### config.mk
export PLATFORM = asap7
export DESIGN_NAME = phase_sequencer_flat
export DESIGN_NICKNAME = d
export VERILOG_FILES = /design/src/rtl/seq_pkg.sv /design/src/rtl/phase_sequencer_if.sv /design/src/rtl/sat_counter.sv /design/src/rtl/phase_sequencer.sv /design/src/flat_wrapper.sv
export SDC_FILE = /design/constraint.sdc
export NUM_CORES = 1
export LEC_CHECK = 0
export BUFFER_PORTS_ARGS = -buffer_cell BUFx2_ASAP7_75t_R
export CORE_MARGIN = 1
export CORE_UTILIZATION = 40
export CORNER = BC
export CTS_CLUSTER_SIZE = 12
export DETAILED_ROUTE_END_ITERATION = 10
export GPL_TIMING_DRIVEN = 0
export SYNTH_ARGS = -nofsm -noshare
export SYNTH_HDL_FRONTEND = slang
export SYNTH_HIERARCHICAL = 1
export SYNTH_MINIMUM_KEEP_SIZE = 0
export SYNTH_SLANG_ARGS = --single-unit
### constraint.sdc
# times in ps, capacitances in fF
create_clock -name clk -period 450 [get_ports clk]
set_input_delay 112.5 -clock clk [delete_from_list [all_inputs] [get_ports clk]]
set_output_delay 112.5 -clock clk [all_outputs]
set_load 2 [all_outputs]
### src/rtl/seq_pkg.sv
`default_nettype none
// ============================================================================
//  Module      : seq_pkg
//  Description : Shared types and constants for the LEGv8 phase sequencer.
//  Revision    : 1.0  initial release
// ============================================================================
package seq_pkg;

    // Sequencer states; the five datapath phases plus idle, stretch and fault
    typedef enum logic [2:0] {
        IDLE      = 3'd0,
        FETCH     = 3'd1,
        DECODE    = 3'd2,
        EXECUTE   = 3'd3,
        MEMORY    = 3'd4,
        MEM_WAIT  = 3'd5,
        WRITEBACK = 3'd6,
        ERROR     = 3'd7
    } seq_state_t;

    // Cycles taken by an instruction that never stalls in memory
    localparam int NUM_PHASES = 5;

endpackage
`default_nettype wire

### src/rtl/phase_sequencer_if.sv
`default_nettype none
// ============================================================================
//  Module      : phase_sequencer_if
//  Description : Control/status bundle between the sequencer and its host.
//  Revision    : 1.0  initial release
// ============================================================================
interface phase_sequencer_if #(
    parameter int CNT_W = 32
);
    logic             run;
    logic             step;
    logic             halt_req;
    logic             clr_counters;
    logic             mem_access;
    logic             mem_ready;
    logic             fetch_en;
    logic             decode_en;
    logic             execute_en;
    logic             memory_en;
    logic             writeback_en;
    logic             pc_en;
    logic             busy;
    logic             halted;
    logic             timeout_err;
    logic [CNT_W-1:0] cycle_count;
    logic [CNT_W-1:0] instr_count;

    // Host side: drives control, observes phase enables and status
    modport master (
        output run, step, halt_req, clr_counters, mem_access, mem_ready,
        input  fetch_en, decode_en, execute_en, memory_en, writeback_en,
        input  pc_en, busy, halted, timeout_err, cycle_count, instr_count
    );

    // Sequencer side
    modport slave (
        input  run, step, halt_req, clr_counters, mem_access, mem_ready,
        output fetch_en, decode_en, execute_en, memory_en, writeback_en,
        output pc_en, busy, halted, timeout_err, cycle_count, instr_count
    );
endinterface
`default_nettype wire

### src/rtl/sat_counter.sv
`default_nettype none
// ============================================================================
//  Module      : sat_counter
//  Description : Up-counter that sticks at all-ones; clear beats increment.
//  Revision    : 1.0  initial release
// ============================================================================
module sat_counter #(
    parameter int W = 32
) (
    input  wire logic         clk,
    input  wire logic         rst,
    input  wire logic         i_clr,
    input  wire logic         i_inc,
    output logic      [W-1:0] o_q
);
    logic [W-1:0] r_q;

    // Count with saturation; synchronous clear has priority
    always_ff @(posedge clk or posedge rst) begin
        if (rst) begin
            r_q <= '0;
        end else if (i_clr) begin
            r_q <= '0;
        end else if (i_inc && (r_q != {W{1'b1}})) begin
            r_q <= r_q + 1'b1;
        end
    end

    assign o_q = r_q;
endmodule
`default_nettype wire

### src/rtl/phase_sequencer.sv
`default_nettype none
// ============================================================================
//  Module      : phase_sequencer
//  Description : Per-phase enable sequencer for the non-pipelined LEGv8
//                datapath with memory-stall stretching, run/step/halt
//                control and saturating cycle / retired-instruction counters.
//  Revision    : 1.0  initial release
// ============================================================================
module phase_sequencer
    import seq_pkg::*;
#(
    parameter int CNT_W       = 32,
    parameter int MEM_TIMEOUT = 16
) (
    input  wire logic         clk,
    input  wire logic         reset,
    phase_sequencer_if.slave  bus
);
    // A zero timeout still needs a one-bit counter to keep widths legal
    localparam int              c_WAIT_W  = (MEM_TIMEOUT > 0) ? $clog2(MEM_TIMEOUT + 1) : 1;
    localparam bit              c_TO_EN   = (MEM_TIMEOUT != 0);
    localparam logic [c_WAIT_W-1:0] c_TIMEOUT = c_WAIT_W'(MEM_TIMEOUT);

    seq_state_t          r_state;
    seq_state_t          w_next;
    logic                r_halt_pend;
    logic [c_WAIT_W-1:0] r_wait;
    logic                r_fetch_en, r_decode_en, r_execute_en, r_memory_en;
    logic                r_writeback_en, r_busy, r_halted, r_timeout_err;
    logic [CNT_W-1:0]    w_cycle_count, w_instr_count;

    // Next-state decision from the current state and sampled controls
    always_comb begin
        w_next = r_state;
        case (r_state)
            IDLE: begin
                if (bus.run) begin
                    w_next = bus.halt_req ? IDLE : FETCH;
                end else if (bus.step) begin
                    w_next = FETCH;
                end
            end
            FETCH:     w_next = DECODE;
            DECODE:    w_next = EXECUTE;
            EXECUTE:   w_next = MEMORY;
            MEMORY: begin
                if (!bus.mem_access || bus.mem_ready) begin
                    w_next = WRITEBACK;
                end else begin
                    w_next = MEM_WAIT;
                end
            end
            MEM_WAIT: begin
                if (bus.mem_ready) begin
                    w_next = WRITEBACK;
                end else if (c_TO_EN && (r_wait == c_TIMEOUT)) begin
                    w_next = ERROR;
                end
            end
            WRITEBACK: w_next = (bus.run && !r_halt_pend) ? FETCH : IDLE;
            ERROR:     w_next = ERROR;
            default:   w_next = IDLE;
        endcase
    end

    // State register with Moore outputs registered from the next state
    always_ff @(posedge clk or posedge reset) begin
        if (reset) begin
            r_state        <= IDLE;
            r_fetch_en     <= 1'b0;
            r_decode_en    <= 1'b0;
            r_execute_en   <= 1'b0;
            r_memory_en    <= 1'b0;
            r_writeback_en <= 1'b0;
            r_busy         <= 1'b0;
            r_halted       <= 1'b1;
            r_timeout_err  <= 1'b0;
        end else begin
            r_state        <= w_next;
            r_fetch_en     <= (w_next == FETCH);
            r_decode_en    <= (w_next == DECODE);
            r_execute_en   <= (w_next == EXECUTE);
            r_memory_en    <= (w_next == MEMORY) || (w_next == MEM_WAIT);
            r_writeback_en <= (w_next == WRITEBACK);
            r_busy         <= (w_next != IDLE) && (w_next != ERROR);
            r_halted       <= (w_next == IDLE);
            r_timeout_err  <= (w_next == ERROR);
        end
    end

    // Remember a halt request until the sequencer parks in IDLE
    always_ff @(posedge clk or posedge reset) begin
        if (reset) begin
            r_halt_pend <= 1'b0;
        end else if (w_next == IDLE) begin
            r_halt_pend <= 1'b0;
        end else if (bus.halt_req && r_busy) begin
            r_halt_pend <= 1'b1;
        end
    end

    // Count stall cycles; saturates so a long stall never reads as fresh
    always_ff @(posedge clk or posedge reset) begin
        if (reset) begin
            r_wait <= '0;
        end else if ((r_state == MEMORY) && (w_next == MEM_WAIT)) begin
            r_wait <= c_WAIT_W'(1);
        end else if ((r_state == MEM_WAIT) && (w_next == MEM_WAIT) &&
                     (r_wait != {c_WAIT_W{1'b1}})) begin
            r_wait <= r_wait + 1'b1;
        end
    end

    sat_counter #(.W(CNT_W)) u_cycle_cnt (
        .clk   (clk),
        .rst   (reset),
        .i_clr (bus.clr_counters),
        .i_inc (r_busy),
        .o_q   (w_cycle_count)
    );

    sat_counter #(.W(CNT_W)) u_instr_cnt (
        .clk   (clk),
        .rst   (reset),
        .i_clr (bus.clr_counters),
        .i_inc (r_writeback_en),
        .o_q   (w_instr_count)
    );

    assign bus.fetch_en     = r_fetch_en;
    assign bus.decode_en    = r_decode_en;
    assign bus.execute_en   = r_execute_en;
    assign bus.memory_en    = r_memory_en;
    assign bus.writeback_en = r_writeback_en;
    assign bus.pc_en        = r_writeback_en;
    assign bus.busy         = r_busy;
    assign bus.halted       = r_halted;
    assign bus.timeout_err  = r_timeout_err;
    assign bus.cycle_count  = w_cycle_count;
    assign bus.instr_count  = w_instr_count;
endmodule
`default_nettype wire

### src/flat_wrapper.sv
// flat-port wrapper written by rule: the top's interface ports become plain ports
module phase_sequencer_flat import seq_pkg::*;
#(
    parameter int CNT_W       = 32,
    parameter int MEM_TIMEOUT = 16
)
  (clk, reset, bus_run, bus_step, bus_halt_req, bus_clr_counters, bus_mem_access, bus_mem_ready, bus_fetch_en, bus_decode_en, bus_execute_en, bus_memory_en, bus_writeback_en, bus_pc_en, bus_busy, bus_halted, bus_timeout_err, bus_cycle_count, bus_instr_count);
  phase_sequencer_if #(.CNT_W(CNT_W)) bus_i ();
  input  wire logic clk;
  input  wire logic reset;
  input wire logic [$bits(bus_i.run)-1:0] bus_run;
  input wire logic [$bits(bus_i.step)-1:0] bus_step;
  input wire logic [$bits(bus_i.halt_req)-1:0] bus_halt_req;
  input wire logic [$bits(bus_i.clr_counters)-1:0] bus_clr_counters;
  input wire logic [$bits(bus_i.mem_access)-1:0] bus_mem_access;
  input wire logic [$bits(bus_i.mem_ready)-1:0] bus_mem_ready;
  output wire logic [$bits(bus_i.fetch_en)-1:0] bus_fetch_en;
  output wire logic [$bits(bus_i.decode_en)-1:0] bus_decode_en;
  output wire logic [$bits(bus_i.execute_en)-1:0] bus_execute_en;
  output wire logic [$bits(bus_i.memory_en)-1:0] bus_memory_en;
  output wire logic [$bits(bus_i.writeback_en)-1:0] bus_writeback_en;
  output wire logic [$bits(bus_i.pc_en)-1:0] bus_pc_en;
  output wire logic [$bits(bus_i.busy)-1:0] bus_busy;
  output wire logic [$bits(bus_i.halted)-1:0] bus_halted;
  output wire logic [$bits(bus_i.timeout_err)-1:0] bus_timeout_err;
  output wire logic [$bits(bus_i.cycle_count)-1:0] bus_cycle_count;
  output wire logic [$bits(bus_i.instr_count)-1:0] bus_instr_count;
  assign bus_i.run = bus_run;
  assign bus_i.step = bus_step;
  assign bus_i.halt_req = bus_halt_req;
  assign bus_i.clr_counters = bus_clr_counters;
  assign bus_i.mem_access = bus_mem_access;
  assign bus_i.mem_ready = bus_mem_ready;
  assign bus_fetch_en = bus_i.fetch_en;
  assign bus_decode_en = bus_i.decode_en;
  assign bus_execute_en = bus_i.execute_en;
  assign bus_memory_en = bus_i.memory_en;
  assign bus_writeback_en = bus_i.writeback_en;
  assign bus_pc_en = bus_i.pc_en;
  assign bus_busy = bus_i.busy;
  assign bus_halted = bus_i.halted;
  assign bus_timeout_err = bus_i.timeout_err;
  assign bus_cycle_count = bus_i.cycle_count;
  assign bus_instr_count = bus_i.instr_count;
  phase_sequencer #(.CNT_W(CNT_W), .MEM_TIMEOUT(MEM_TIMEOUT)) u_core (.clk(clk), .reset(reset), .bus(bus_i));
endmodule
# Word-level counts from Yosys, hierarchy flattened
# Index checks and enable logic that the tools add are counted.
dict set report totals {
  reg_bits 81
  latchBits 0
  ram_bits 0
  romBits 0
  input_bits 8
  output_inout_bits 73
  wordCells 70
  memories 0
}
dict set report op_classes {
  addsub 3
  multipliers 0
  div 0
  n_lt_le_gt_ge 0
  n_eq_ne 19
  shift 0
  mux 16
  bitwise 0
  n_reduce_logical 19
}
# cell n
set op_table {}
lappend op_table {{$mux 32} 4}
lappend op_table {{$add 32x1->32 const B} 2}
lappend op_table {{$ne 32x32->1 const B} 2}
lappend op_table {{$eq 3x3->1 const B} 8}
lappend op_table {{$pmux 3 s8} 1}
lappend op_table {{$eq 3x2->1 const B} 4}
lappend op_table {{$mux 3} 4}
lappend op_table {{$mux 5} 2}
lappend op_table {{$logic_and 1x1->1} 8}
lappend op_table {{$reduce_bool 2->1} 4}
lappend op_table {{$eq 3x1->1 const B} 2}
lappend op_table {{$logic_not 3->1} 2}
lappend op_table {{$add 5x1->5 const B} 1}
lappend op_table {{$eq 5x5->1 const B} 1}
lappend op_table {{$ne 5x5->1 const B} 1}
lappend op_table {{$mux 1} 4}
lappend op_table {{$ne 3x3->1 const B} 1}
lappend op_table {{$reduce_bool 3->1} 1}
lappend op_table {{$logic_not 1->1} 2}
lappend op_table {{$logic_or 1x1->1} 2}
lappend op_table {{$mux 2} 1}

# Logic depth before layout (Yosys ltp)
# Gate-level depths: netlist of run 1.
dict set report depth {
  depth_word 9
  depth_mapped 7
  mapped_depth_nobuf 5
}

# Hierarchy
# Netlist of run 1, hierarchy kept.
# mod instances cells_per_inst area_each_um2 seq_area_each_um2
set by_module_without_submodules {}
lappend by_module_without_submodules {sat_counter 2 224 30.137 12.131}
lappend by_module_without_submodules {phase_sequencer 1 98 13.822 6.444}

# Least setup slack after synthesis of run 1
# No wires, ideal clock.
dict set report synth_timing {
  path_kind {input port to flip-flop}
  startpoint {in bus_step}
  endpoint {reg u_core.r_wait[1]}
  setup_ps 15.8
  arrival_ps 230.2
  required_ps 434.2
  path_slack_ps 203.9
  stages 5
  n_path_buf 0
  path_cell_list {OR2x2 -> AO32x1 -> OA211x2 -> OA211x2 -> OAI22x1}
}
dict set report synth_between {
  elab_chain_len 7
  word_cells_on_any_way 9
  classes_between {eq/ne: 1; mux: 4; reduce/logical: 4}
}
# item line_no
set synth_lines {}
lappend synth_lines {{start, declared} flat_wrapper.sv:12} ;# input wire logic [$bits(bus_i.step)-1:0] bus_step;
lappend synth_lines {{$mux 3 (*)} phase_sequencer.sv:39} ;# end else if (bus.step) begin
lappend synth_lines {{$mux 3 (*)} phase_sequencer.sv:37} ;# if (bus.run) begin
lappend synth_lines {{$pmux 3 s8 (*)} phase_sequencer.sv:35} ;# case (r_state)
lappend synth_lines {{$eq 3x3->1 (*)} {phase_sequencer.sv:106, phase_sequencer.sv:108}}
lappend synth_lines {{$logic_and 1x1->1 (2 in series)} phase_sequencer.sv:108} ;# end else if ((r_state == MEM_WAIT) && (w_next == MEM_WAIT) &&
lappend synth_lines {{$reduce_bool 2->1 (no source line)} --}
lappend synth_lines {{end signal, assigned} phase_sequencer.sv:107} ;# r_wait <= c_WAIT_W'(1);
lappend synth_lines {{end signal, assigned} phase_sequencer.sv:110} ;# r_wait <= r_wait + 1'b1;
lappend synth_lines {{end, declared} phase_sequencer.sv:27} ;# logic [c_WAIT_W-1:0] r_wait;
# Mark *: on every way between the ends. The rest lies on a longest branch, timed or not.
# A chain may end at the register's enable or synchronous reset.

# Worst setup path after layout of run 1
dict set report layout_timing {
  startpoint {reg u_core.r_writeback_en, in the netlist u_core/bus.pc_en}
  endpoint {out bus_writeback_en}
}
# item line_no
set layout_rtl {}
lappend layout_rtl {{start, declared} phase_sequencer.sv:29} ;# logic r_writeback_en, r_busy, r_halted, r_timeout_err;
lappend layout_rtl {{start signal, assigned} phase_sequencer.sv:84} ;# r_writeback_en <= (w_next == WRITEBACK);
lappend layout_rtl {{end, declared} flat_wrapper.sv:21} ;# output wire logic [$bits(bus_i.writeback_en)-1:0] bus_writeback_en;
# No word-level cell between the ends.

==> run summary, run 1 <==
Fin Hold WS - 40.32 ps
Vias in the first global route - 5473
Total power - 0.7541 mW
Fin crit period - 263.1 ps
Power share of the clock group - 25.8%
Post-placement cell count - 804
Die Area - 243.7 sq um
Internal power - 0.4361 mW
ANT cells - 0
Compound-Gate Fraction of Synth Area - 19.82%
Min-delay src - u_core/r_halt_pend
M4 WL - 124 um
First-pass GRT wire length - 2701 um
FP Rows - 50
Power per cell area - 8557 nW/um^2
CP startpoint kind - flop
Main synth FF type - DFFASRHQNx1
Slowest-stage cell, CP - DFFASRHQNx1
Sw power - 0.3179 mW
Clock sink count - 81
Relative slew slack - 35.28%
M2 wire length - 663 um
Die height - 15.61 um
Most frequent cells in the layout - BUFx2 (96), INVx1 (93), DFFASRHQNx1 (81), TIEHIx1 (81), OR3x1 (37)
Max rail drop VDD - 2917 uV
Sequential share of power - 32.2%
Core area - 183.0 sq um
Ys Warns - 35
Max_cap viols - 0
Hold_buf cts - 0
DR WL M3 - 873 um
Crit. End Element - output pin
Area after DPL - 86.26 sq um
Fraction of layout cells with a size suffix above 1 - 28.65%
Chip width - 15.61 um
Buf/Inv on CP - 3
Initial Util - 40.49%
Worst skew pair latency - 49 ps
Post-Syn Area per Cell - 0.1357 sq um
TritonCTS clock tree - done
Final setup TNS - 0 ps
Vias/cell - 7.259
Htree depth - 3
Post-synthesis cell type count - 38
1st-pass router iterations - 2
Routed len/inst - 2.083 um
Post-synthesis sequential area ratio - 41.44%
Post-DP HPWL - 1262 um
Synthesis-to-layout area growth - 18.93%
Final period util - 58.46%
Simple-Gate Fraction of Synth Area - 29.24%
RSZ-0062 raised after global routing - no
Synthesized cell area - 74.10 sq um
R2r startpoint - u_core/u_cycle_cnt/o_q[5]
Worst setup margin - 186.9 ps
Adder-cell share of the synthesized area - 0%
Worst-path clk slew - 20 ps
Comb power frac - 42.0%
Setup CP Type - flop to output pin
Detailed Route Iter0 Violations - 148
Critical Path Most Common Cell - BUFx2
Fin area - 88.12 sq um
Crit path max fanout - 8
Global route total overflow - 0
Antenna Nets Post-Route - 0
Final setup vio count - 0
Worst path arrival time - 151 ps
Main combinational cell family by area after synthesis - simple AND/OR/NAND/NOR gates
Status - finished, final reports clean
CTS Buffer Depth - 2
Vias - 5945
Max-slew violation count - 0
Critical-path cell list - INVx1 -> BUFx2 -> BUFx2
Core Util, Final - 48.16%
Nets - 723
Non-filler cells, final - 819
Worst path top cell family by delay - buffers and inverters
DRC Markers - 0
Hold Path Class - flop to flop
Setup WS pre-CTS - 181.1 ps
Worst path required time - 338 ps
Slowest stage delay, CP - 41 ps
Sw Share - 42.16%
Final Skew - 4.222 ps
CP startpoint - u_core/bus.pc_en
FMAX - 3801 MHz
Post-CTS Setup Bufs - 0
Largest net degree at the start of global routing - 33
P_leak - 43.76 nW
# resized after CTS - 0
Total Routing Usage GR - 8.479%
IO Pins - 81
Cells after Synth - 546
Port buffer count - 80
CTS root buf - BUFx4
Routability cong. - 0.5619
Total CTS buffers - 9
Xor/xnor share of the synthesized area - 1.082%
Worst-Margin Slew - 207.1 ps
Yosys reg bits - 81
Commonest non-fill, non-tap cell in the layout - BUFx2
FFs w/ async S/R, synth - 100.0%
Routed WL - 1706 um
Fin. Hold Viols - 0
state kept, by name, indices dropped and copies added (netlist names):
name,cells
u_core/bus.halted,1
u_core/bus.timeout_err,1
u_core/bus.busy,1
u_core/bus.fetch_en,1
u_core/r_wait,5
u_core/bus.memory_en,1
u_core/r_state,3
u_core/bus.decode_en,1
u_core/u_instr_cnt/o_q,32
u_core/r_halt_pend,1
u_core/bus.pc_en,1
u_core/u_cycle_cnt/o_q,32
u_core/bus.execute_en,1
cells in the mapped netlist, drive strengths merged (5+ instances only):
library cell  instances  area [sq um]
AND4                 15         1.531
OR4                  26         2.712
OR3                  45         4.228
DFFASRHQN            81         30.71
INV                  93         4.068
NOR2                 21         1.837
AO21                 25         2.187
OA211                 7        0.8165
OR2                  15         1.312
OA21                 27         2.756
NOR3                 11         1.764
OAI21                16         1.866
AOI21                15         1.750
AND3                 33         2.887
NAND2                25         2.187
AND2                  8        0.6998
AO32                  5        0.5832
BUF                  24         2.041
XNOR2                 5        0.8019
OR5                  17         1.983
cell type report:
class | instances | area, sq um
plain buffers | 24 | 2.041
clock buffers | 12 | 1.618
clock inverters | 3 | 0.2479
fillers | 1005 | 94.86
inverters | 93 | 4.068
multi-input cells | 345 | 37.15
flip-flops and latches | 81 | 30.71
well taps | 100 | 2.916
tie cells | 81 | 3.543
repair buffers | 80 | 5.832
metal layers:
layer  share of wire [%]  GRT usage (%)  up-vias
M4                   7.3          1.884       50
M3                    51          17.68      346
M6                     0              0        0
M2                    39          19.32     3374
M5                   2.7          2.394        0
M7                     0              0        -
M1                     -              -     2175
power groups by stage:
stage | clock network, mW | logic [mW] | registers [mW]
floorplan | 0 | 0.264 | 0.245
global placement | 0 | 0.315 | 0.248
detailed placement | 0 | 0.317 | 0.248
CTS | 0.198 | 0.317 | 0.243
global route | 0.205 | 0.331 | 0.245
finish | 0.195 | 0.317 | 0.243
path summary, 6_finish.rpt:
check / cells past startpoint / slack [ps] / end
setup / recovery: 3 / 187 / bus_writeback_en
hold / removal: 1 / 40 / u_core/r_halt_pend
setup reg to reg: 6 / 196 / u_core/u_cycle_cnt/o_q[19]
hold reg to reg: 1 / 40 / u_core/r_halt_pend
max in group asynchronous: 2 / 298 / u_core/u_cycle_cnt/o_q[21]
min in group asynchronous: 2 / 90 / u_core/bus.pc_en
kinds of logic (layout without fill, tap and decap cells):
group | count (synthesis) | after routing
other | 3 | 81
and+or+nand+nor | 219 | 219
AOI/OAI and AO/OA | 121 | 121
buffers and inverters | 117 | 212
xor gates and xnor gates | 5 | 5
DFF | 81 | 81
Note: power is estimated with default switching activity, not from simulation.
==> run 2, diff against run 1 <==
- ABC_AREA: not set -> 1
- clock period: 450 -> 230 ps (I/O delays scaled with it)
==> run 2 against run 1 <==
Net effect: first-iteration DRC count fell by 43%; clock power rose by 89%; area after synthesis rose by 27%.
==> run summary, run 2 <==
Status - finished, final reports clean (unchanged)
Hold Path Class - input port to flop (was flop to flop)
Crit path max fanout - 7 (was 8)
Worst-Margin Slew - 213.0 ps (was 207.1 ps)
Synthesis-to-layout area growth - 22.94% (was 18.93%)
Dominant cell type by area after synthesis - DFFASRHQNx1 (unchanged)
ANT cells - 0 (unchanged)
Vias in the first global route - 6268 (was 5473)
Yosys top cell area share - 32.67% (was 41.44%)
CTS root buf - BUFx4 (unchanged)
Crit Reg-Reg Endpoint - u_core/u_instr_cnt/o_q[21] (was u_core/u_cycle_cnt/o_q[19])
Vias - 6713 (was 5945)
Die height - 17.33 um (was 15.61 um)
Layout filler cell count - 1351 (was 1005)
Largest net degree at the start of global routing - 33 (unchanged)
Worst-path clk slew - 21 ps (was 20 ps)
Max-slew violation count - 0 (unchanged)
Post-synthesis cell type count - 24 (was 38)
Main synth FF type - DFFASRHQNx1 (unchanged)
Fraction of layout cells with a size suffix above 1 - 27.82% (was 28.65%)
Max_cap viols - 0 (unchanged)
Antenna Nets Post-Route - 0 (unchanged)
Total CTS buffers - 9 (unchanged)
Post-synth top cells - NAND2x1 (115), INVx1 (113), NOR2x1 (108) (was INVx1 (93), DFFASRHQNx1 (81), OR3x1 (37))
Ys Warns - 35 (unchanged)
Yosys reg bits - 81 (unchanged)
Worst skew pair latency - 49 ps (about the same)
Cells after Synth - 718 (was 546)
Setup CP Type - flop to flop (was flop to output pin)
Final period util - 96.57%
Worst setup margin - 7.889 ps (was 186.9 ps)
Ranking of synthesized cells by area - DFFASRHQNx1 (33%), OAI21x1 (12%), NAND3x1 (12%) (was DFFASRHQNx1 (41%), INVx1 (5.5%), OR3x1 (4.4%))
Post-Syn Area per Cell - 0.1309 sq um (was 0.1357 sq um)
Chip width - 17.33 um (was 15.61 um)
M4 WL - 117 um (was 124 um)
R2r startpoint - u_core/u_instr_cnt/o_q[10] (was u_core/u_cycle_cnt/o_q[5])
Routed WL - 2048 um (was 1706 um)
CP startpoint kind - flop (unchanged)
FMAX - 4502 MHz
Port buffer count - 80 (unchanged)
RSZ-0062 raised after global routing - no (unchanged)
GR Util M3 - 16.25% (was 17.68%)
R2r setup slk - 8 ps (was 196 ps)
Worst path required time - 266 ps (was 338 ps)
Fin. Hold Viols - 0 (unchanged)
TritonCTS clock tree - done (unchanged)
Total Routing Usage GR - 8.296% (was 8.479%)
Post-synthesis sequential area ratio - 32.67% (was 41.44%)
P_leak - 66.07 nW (was 43.76 nW)
IO Pins - 81 (unchanged)
Die Area - 300.3 sq um (was 243.7 sq um)
Gr busiest metal - M2 (unchanged)
GR Util M4 - 1.894% (was 1.884%)
Final Skew - 3.255 ps (was 4.222 ps)
Min-delay src - bus_clr_counters (was u_core/r_halt_pend)
Max rail drop VDD - 4597 uV (was 2917 uV)
FP Rows - 56 (was 50)
Crit. End Element - flop (was output pin)
Nets - 977 (was 723)
Routed len/inst - 1.886 um (was 2.083 um)
Fin crit period - 222.1 ps
First-pass GRT wire length - 3197 um (was 2701 um)
Power per cell area - 14050 nW/um^2 (was 8557 nW/um^2)
Relative slew slack - 33.42% (was 35.28%)
Core area - 231.1 sq um (was 183.0 sq um)
Clock sink count - 81 (unchanged)
Routability cong. - 0.5726 (was 0.5619)
Post-placement cell count - 988 (was 804)
WHS Path Cells - 2 (was 1)
1st-pass router iterations - 3 (was 2)
Detailed Route Iter0 Violations - 84 (was 148)
Setup WS pre-CTS - -27.51 ps (was 181.1 ps)
Reg2Reg Depth - 9 (was 6)
Final setup TNS - 0 ps (unchanged)
DR WL M3 - 992 um (was 873 um)
Vias/cell - 6.181 (was 7.259)
Top-count cell post-synth - NAND2x1 (was INVx1)
Min-Delay Endpoint - u_core/u_cycle_cnt/o_q[4] (was u_core/r_halt_pend)
Commonest non-fill, non-tap cell in the layout - NAND2x1 (was BUFx2)
Initial Util - 40.67% (was 40.49%)
M2 wire length - 890 um (was 663 um)
Non-filler cells, final - 1086 (was 819)
Post-DP HPWL - 1503 um (was 1262 um)
Worst path arrival time - 258 ps (was 151 ps)
Synthesized cell area - 93.98 sq um (was 74.10 sq um)
Global route total overflow - 0 (unchanged)
FFs w/ async S/R, synth - 100.0% (unchanged)
CTS Buffer Depth - 2 (unchanged)
Most frequent cells in the layout - NAND2x1 (115), INVx1 (113), NOR2x1 (108) (was BUFx2 (96), INVx1 (93), DFFASRHQNx1 (81), TIEHIx1 (81), OR3x1 (37))
Global Route M2 Usage - 20.37% (was 19.32%)
DRC Markers - 0 (unchanged)
Htree depth - 3 (unchanged)
Final setup vio count - 0 (unchanged)
==> run 2: layer usage <==
layer / vias up / share of wire [%]
M5: 0 / 2.3
M7: - / 0
M3: 255 / 48
M4: 45 / 5.7
M2: 3767 / 43
M1: 2646 / -
M6: 0 / 0
==> run 2: cells by family (layout without fill, tap and decap cells) <==
logic type	after synthesis	after routing	synth area share (%)
XOR/XNOR	38	38	6.485
flip-flops	81	81	32.67
AO/OA/AOI/OAI	120	120	14.89
AND/OR/NAND/NOR	338	338	38.15
buffers and inverters	138	316	7.664
other	3	81	0.1396
==> run 2: critical path, cell delays in order (launching register included) <==
cell	delay [ps]
DFFASRHQNx1	54
NOR2x1	16
NAND2x1	18
NOR2x1	19
NAND2x2	14
OAI21x1	18
INVx2	15
NAND2x2	16
BUFx4f	24
OAI21x1	10
==> run 2: what timing repair did <==
item                                    CTS  global route
gates resized for setup                   4             4
hold buffers                              0             0
endpoints found under the setup margin   62            48
setup buffers                            52            26
gates cloned                              2             2
pin swaps                                 9            11
==> run 2: worst max path at each step <==
stage | startpoint | cells after the start | slack, ps | to
floorplan | u_core/u_instr_cnt/o_q[4] | 9 | 3 | u_core/u_instr_cnt/o_q[10]
global placement | u_core/u_instr_cnt/o_q[15] | 9 | -27 | u_core/u_instr_cnt/o_q[2]
detailed placement | u_core/u_instr_cnt/o_q[15] | 9 | -28 | u_core/u_instr_cnt/o_q[2]
CTS | u_core/u_cycle_cnt/o_q[11] | 9 | 0.4 | u_core/u_cycle_cnt/o_q[26]
global route | u_core/u_cycle_cnt/o_q[10] | 9 | 0.7 | u_core/u_cycle_cnt/o_q[12]
finish | u_core/u_instr_cnt/o_q[10] | 9 | 8 | u_core/u_instr_cnt/o_q[21]
==> run 2: power by group <==
| part | switching (mW) | total (mW) | internal, mW |
|---|---|---|---|
| Sequential | 0.0448 | 0.463 | 0.418 |
| Clock | 0.211 | 0.368 | 0.157 |
| Combinational | 0.501 | 0.793 | 0.291 |
==> run 2: through the flow <==
step           hold WS [ps]  utilization [%]  power [mW]  instance area, sq um
6_report              22.83            50.01       1.623                 115.5
5_1_grt               21.46            50.01       1.684                 115.5
4_1_cts               21.24            48.92       1.613                 113.0
3_5_place_dp          48.23            46.09       1.214                 106.5
3_3_place_gp          47.62            46.09       1.214                 106.5
2_1_floorplan         44.83                -       1.100                 97.39
==> run 2: layout make-up <==
cell class	instances	area (sq um)	area share [%]
clock buffer	11	1.327	1.148
sequential	81	30.71	26.57
inverter	118	5.234	4.530
timing repair buffer	162	13.12	11.36
multi-input combinational	496	55.94	48.42
clock inverter	5	0.4374	0.3786
buffer	20	1.968	1.703
tap	112	3.266	2.827
tie	81	3.543	3.066
==> run 3, diff against run 2 <==
- clock period: 230 -> 210 ps (I/O delays scaled with it)
==> run 3 against run 2 <==
Net effect: the flow now finishes with violations (negative setup slack); wire length rose by 1.6%; non-clock buffer count up 23; flip-flop and latch count stayed put; setup slack got worse by 8.4 ps; sequential share of layout area fell by 0.55 points; clock-buffer cell count grew 3; via count is 1.4% higher; register-to-register slack got worse by 8 ps; first-iteration DRC count fell by 14%; clock power up 3%; largest cell class unchanged.
==> run summary, run 3 (synthesis results as in run 2) <==
Reg2Reg Depth - 9 (unchanged)
Post-placement cell count - 988 (unchanged)
Antenna Nets Post-Route - 0 (unchanged)
Nets - 1000 (was 977)
First-pass GRT wire length - 3264 um (was 3197 um)
Sequential share of power - 28.6% (was 28.5%)
Core area - 231.1 sq um (unchanged)
IO Pins - 81 (unchanged)
Worst skew pair latency - 49 ps (about the same)
Final period util - 100.2% (was 96.57%)
CP startpoint kind - flop (unchanged)
Post-DP HPWL - 1502 um (was 1503 um)
Die Area - 300.3 sq um (unchanged)
Area of the multi-input gates - 56.06 sq um (was 55.94 sq um)
TritonCTS clock tree - done (unchanged)
Synthesis-to-layout area growth - 25.53% (was 22.94%)
Vias/cell - 6.136 (was 6.181)
Area after DPL - 106.5 sq um (about the same)
RSZ-0062 raised after global routing - yes (was no)
Vias - 6805 (was 6713)
Total power - 1.773 mW (was 1.623 mW)
Worst setup margin - -0.4972 ps (was 7.889 ps)
Layout filler cell count - 1294 (was 1351)
Sw power - 0.8104 mW (was 0.7569 mW)
Fin. Hold Viols - 0 (unchanged)
Global route total overflow - 0 (unchanged)
Internal power - 0.9624 mW (was 0.8661 mW)
Commonest non-fill, non-tap cell in the layout - NAND2x1 (unchanged)
Max rail drop VDD - 5131 uV (was 4597 uV)
Status - finished with violations (was finished, final reports clean)
M4 WL - 128 um (was 117 um)
ANT cells - 0 (unchanged)
Routed WL - 2080 um (was 2048 um)
Max-slew violation count - 0 (unchanged)
Crit path max fanout - 6 (was 7)
Worst-path clk slew - 20 ps (was 21 ps)
Fin area - 118.0 sq um (was 115.5 sq um)
Total Routing Usage GR - 8.551% (was 8.296%)
Power per cell area - 15030 nW/um^2 (was 14050 nW/um^2)
Chip width - 17.33 um (unchanged)
Final Skew - 4.067 ps (was 3.255 ps)
Die height - 17.33 um (unchanged)
Non-filler cells, final - 1109 (was 1086)
Worst path arrival time - 245 ps (was 258 ps)
Sw Share - 45.71% (was 46.63%)
Power share of the clock group - 21.3% (was 22.7%)
DR WL M3 - 1009 um (was 992 um)
WHS Path Cells - 2 (unchanged)
Final setup TNS - -0.8045 ps (was 0 ps)
1st-pass router iterations - 3 (unchanged)
Initial Util - 40.67% (unchanged)
Port buffer count - 80 (unchanged)
Htree depth - 3 (unchanged)
CTS root buf - BUFx4 (unchanged)
CTS Buffer Depth - 2 (unchanged)
Vias in the first global route - 6287 (was 6268)
Final setup vio count - 2 (was 0)
Fraction of layout cells with a size suffix above 1 - 30.09% (was 27.82%)
Most frequent cells in the layout - NAND2x1 (113), INVx1 (109), NOR2x1 (108) (was NAND2x1 (115), INVx1 (113), NOR2x1 (108))
FP Rows - 56 (unchanged)
Relative slew slack - 35.05% (was 33.42%)
Detailed Route Iter0 Violations - 72 (was 84)
Reg area - 30.71 sq um (unchanged)
Setup CP Type - flop to flop (unchanged)
Fin crit period - 210.5 ps (was 222.1 ps)
Comb power frac - 50.1% (was 48.8%)
M2 wire length - 888 um (was 890 um)
Total CTS buffers - 9 (unchanged)
P_leak - 69.80 nW (was 66.07 nW)
Worst-Margin Slew - 207.8 ps (was 213.0 ps)
Crit. End Element - flop (unchanged)
Clock sink count - 81 (unchanged)
Setup WS pre-CTS - -38.89 ps (was -27.51 ps)
Worst path required time - 245 ps (was 266 ps)
Routed len/inst - 1.876 um (was 1.886 um)
Largest net degree at the start of global routing - 33 (unchanged)
FMAX - 4751 MHz (was 4502 MHz)
Hold Path Class - input port to flop (unchanged)
Max_cap viols - 0 (unchanged)
Routability cong. - 0.5647 (was 0.5726)
Hold_buf cts - 0 (unchanged)
DRC Markers - 0 (unchanged)
Failing checks - negative setup slack
run 3: cell count changes in the layout (fill, tap and decap cells not counted), sizes merged:
cell | before | now
BUF | 193 | 219
INV | 123 | 120
run 3: layer usage:
layer	track usage (%)	share of wire [%]	up-vias
M6	0	0	0
M3	16.97	49	248
M4	1.881	6.2	53
M7	0	0	-
M5	2.322	2.5	2
M1	-	-	2692
M2	20.67	43	3810
run 3: repair_timing:
| item | CTS | global route |
|---|---|---|
| setup buffers | 70 | 32 |
| pin swaps | 26 | 26 |
| hold endpoints to repair | 0 | 0 |
| gates cloned | 4 | 0 |
| gates resized for setup | 12 | 14 |
| endpoints found under the setup margin | 63 | 57 |
run 3: path summary, 6_finish.rpt:
| kind | start | to | slack, ps |
|---|---|---|---|
| min | bus_clr_counters | u_core/u_cycle_cnt/o_q[4] | 20 |
| max | u_core/u_instr_cnt/o_q[10] | u_core/u_instr_cnt/o_q[17] | -0.5 |
| min reg2reg | u_core/bus.busy | u_core/r_halt_pend | 52 |
| max in group asynchronous | reset | u_core/u_instr_cnt/o_q[2] | 119 |
| max reg2reg | u_core/u_instr_cnt/o_q[10] | u_core/u_instr_cnt/o_q[17] | -0.5 |
| min in group asynchronous | reset | u_core/r_wait[1] | 30 |
run 3: power by group through the flow:
stage,Clock [mW],Sequential (mW),Combinational (mW)
2_1_floorplan,0,0.527,0.677
3_3_place_gp,0,0.536,0.795
3_5_place_dp,0,0.536,0.795
4_1_cts,0.385,0.508,0.874
5_1_grt,0.404,0.511,0.929
6_report,0.378,0.507,0.887
run 3: critical path: stages (launching register included):
cell and delay [ps]:
DFFASRHQNx1 54, NOR2x1 17, NAND2x1 15, NOR2x1 17, NAND2x2 12, OAI21x1 17, INVx2 14, NAND2x2 15
BUFx6f 21, OAI21x1 10
run 3: stage by stage:
step / utilization [%] / hold WS, ps
4_1_cts: 49.74 / 18.70
5_1_grt: 51.06 / 17.32
3_5_place_dp: 46.09 / 48.46
2_1_floorplan: - / 44.83
6_report: 51.06 / 20.13
3_3_place_gp: 46.09 / 48.07
run 3: layout make-up:
type | count | area share, %
Clock buffer | 14 | 1.261
Multi-Input combinational cell | 496 | 47.52
Tap cell | 112 | 2.768
Sequential cell | 81 | 26.03
Tie cell | 81 | 3.003
Inverter | 118 | 4.486
Timing Repair Buffer | 185 | 13.07
Clock inverter | 2 | 0.1236
Buffer | 20 | 1.742
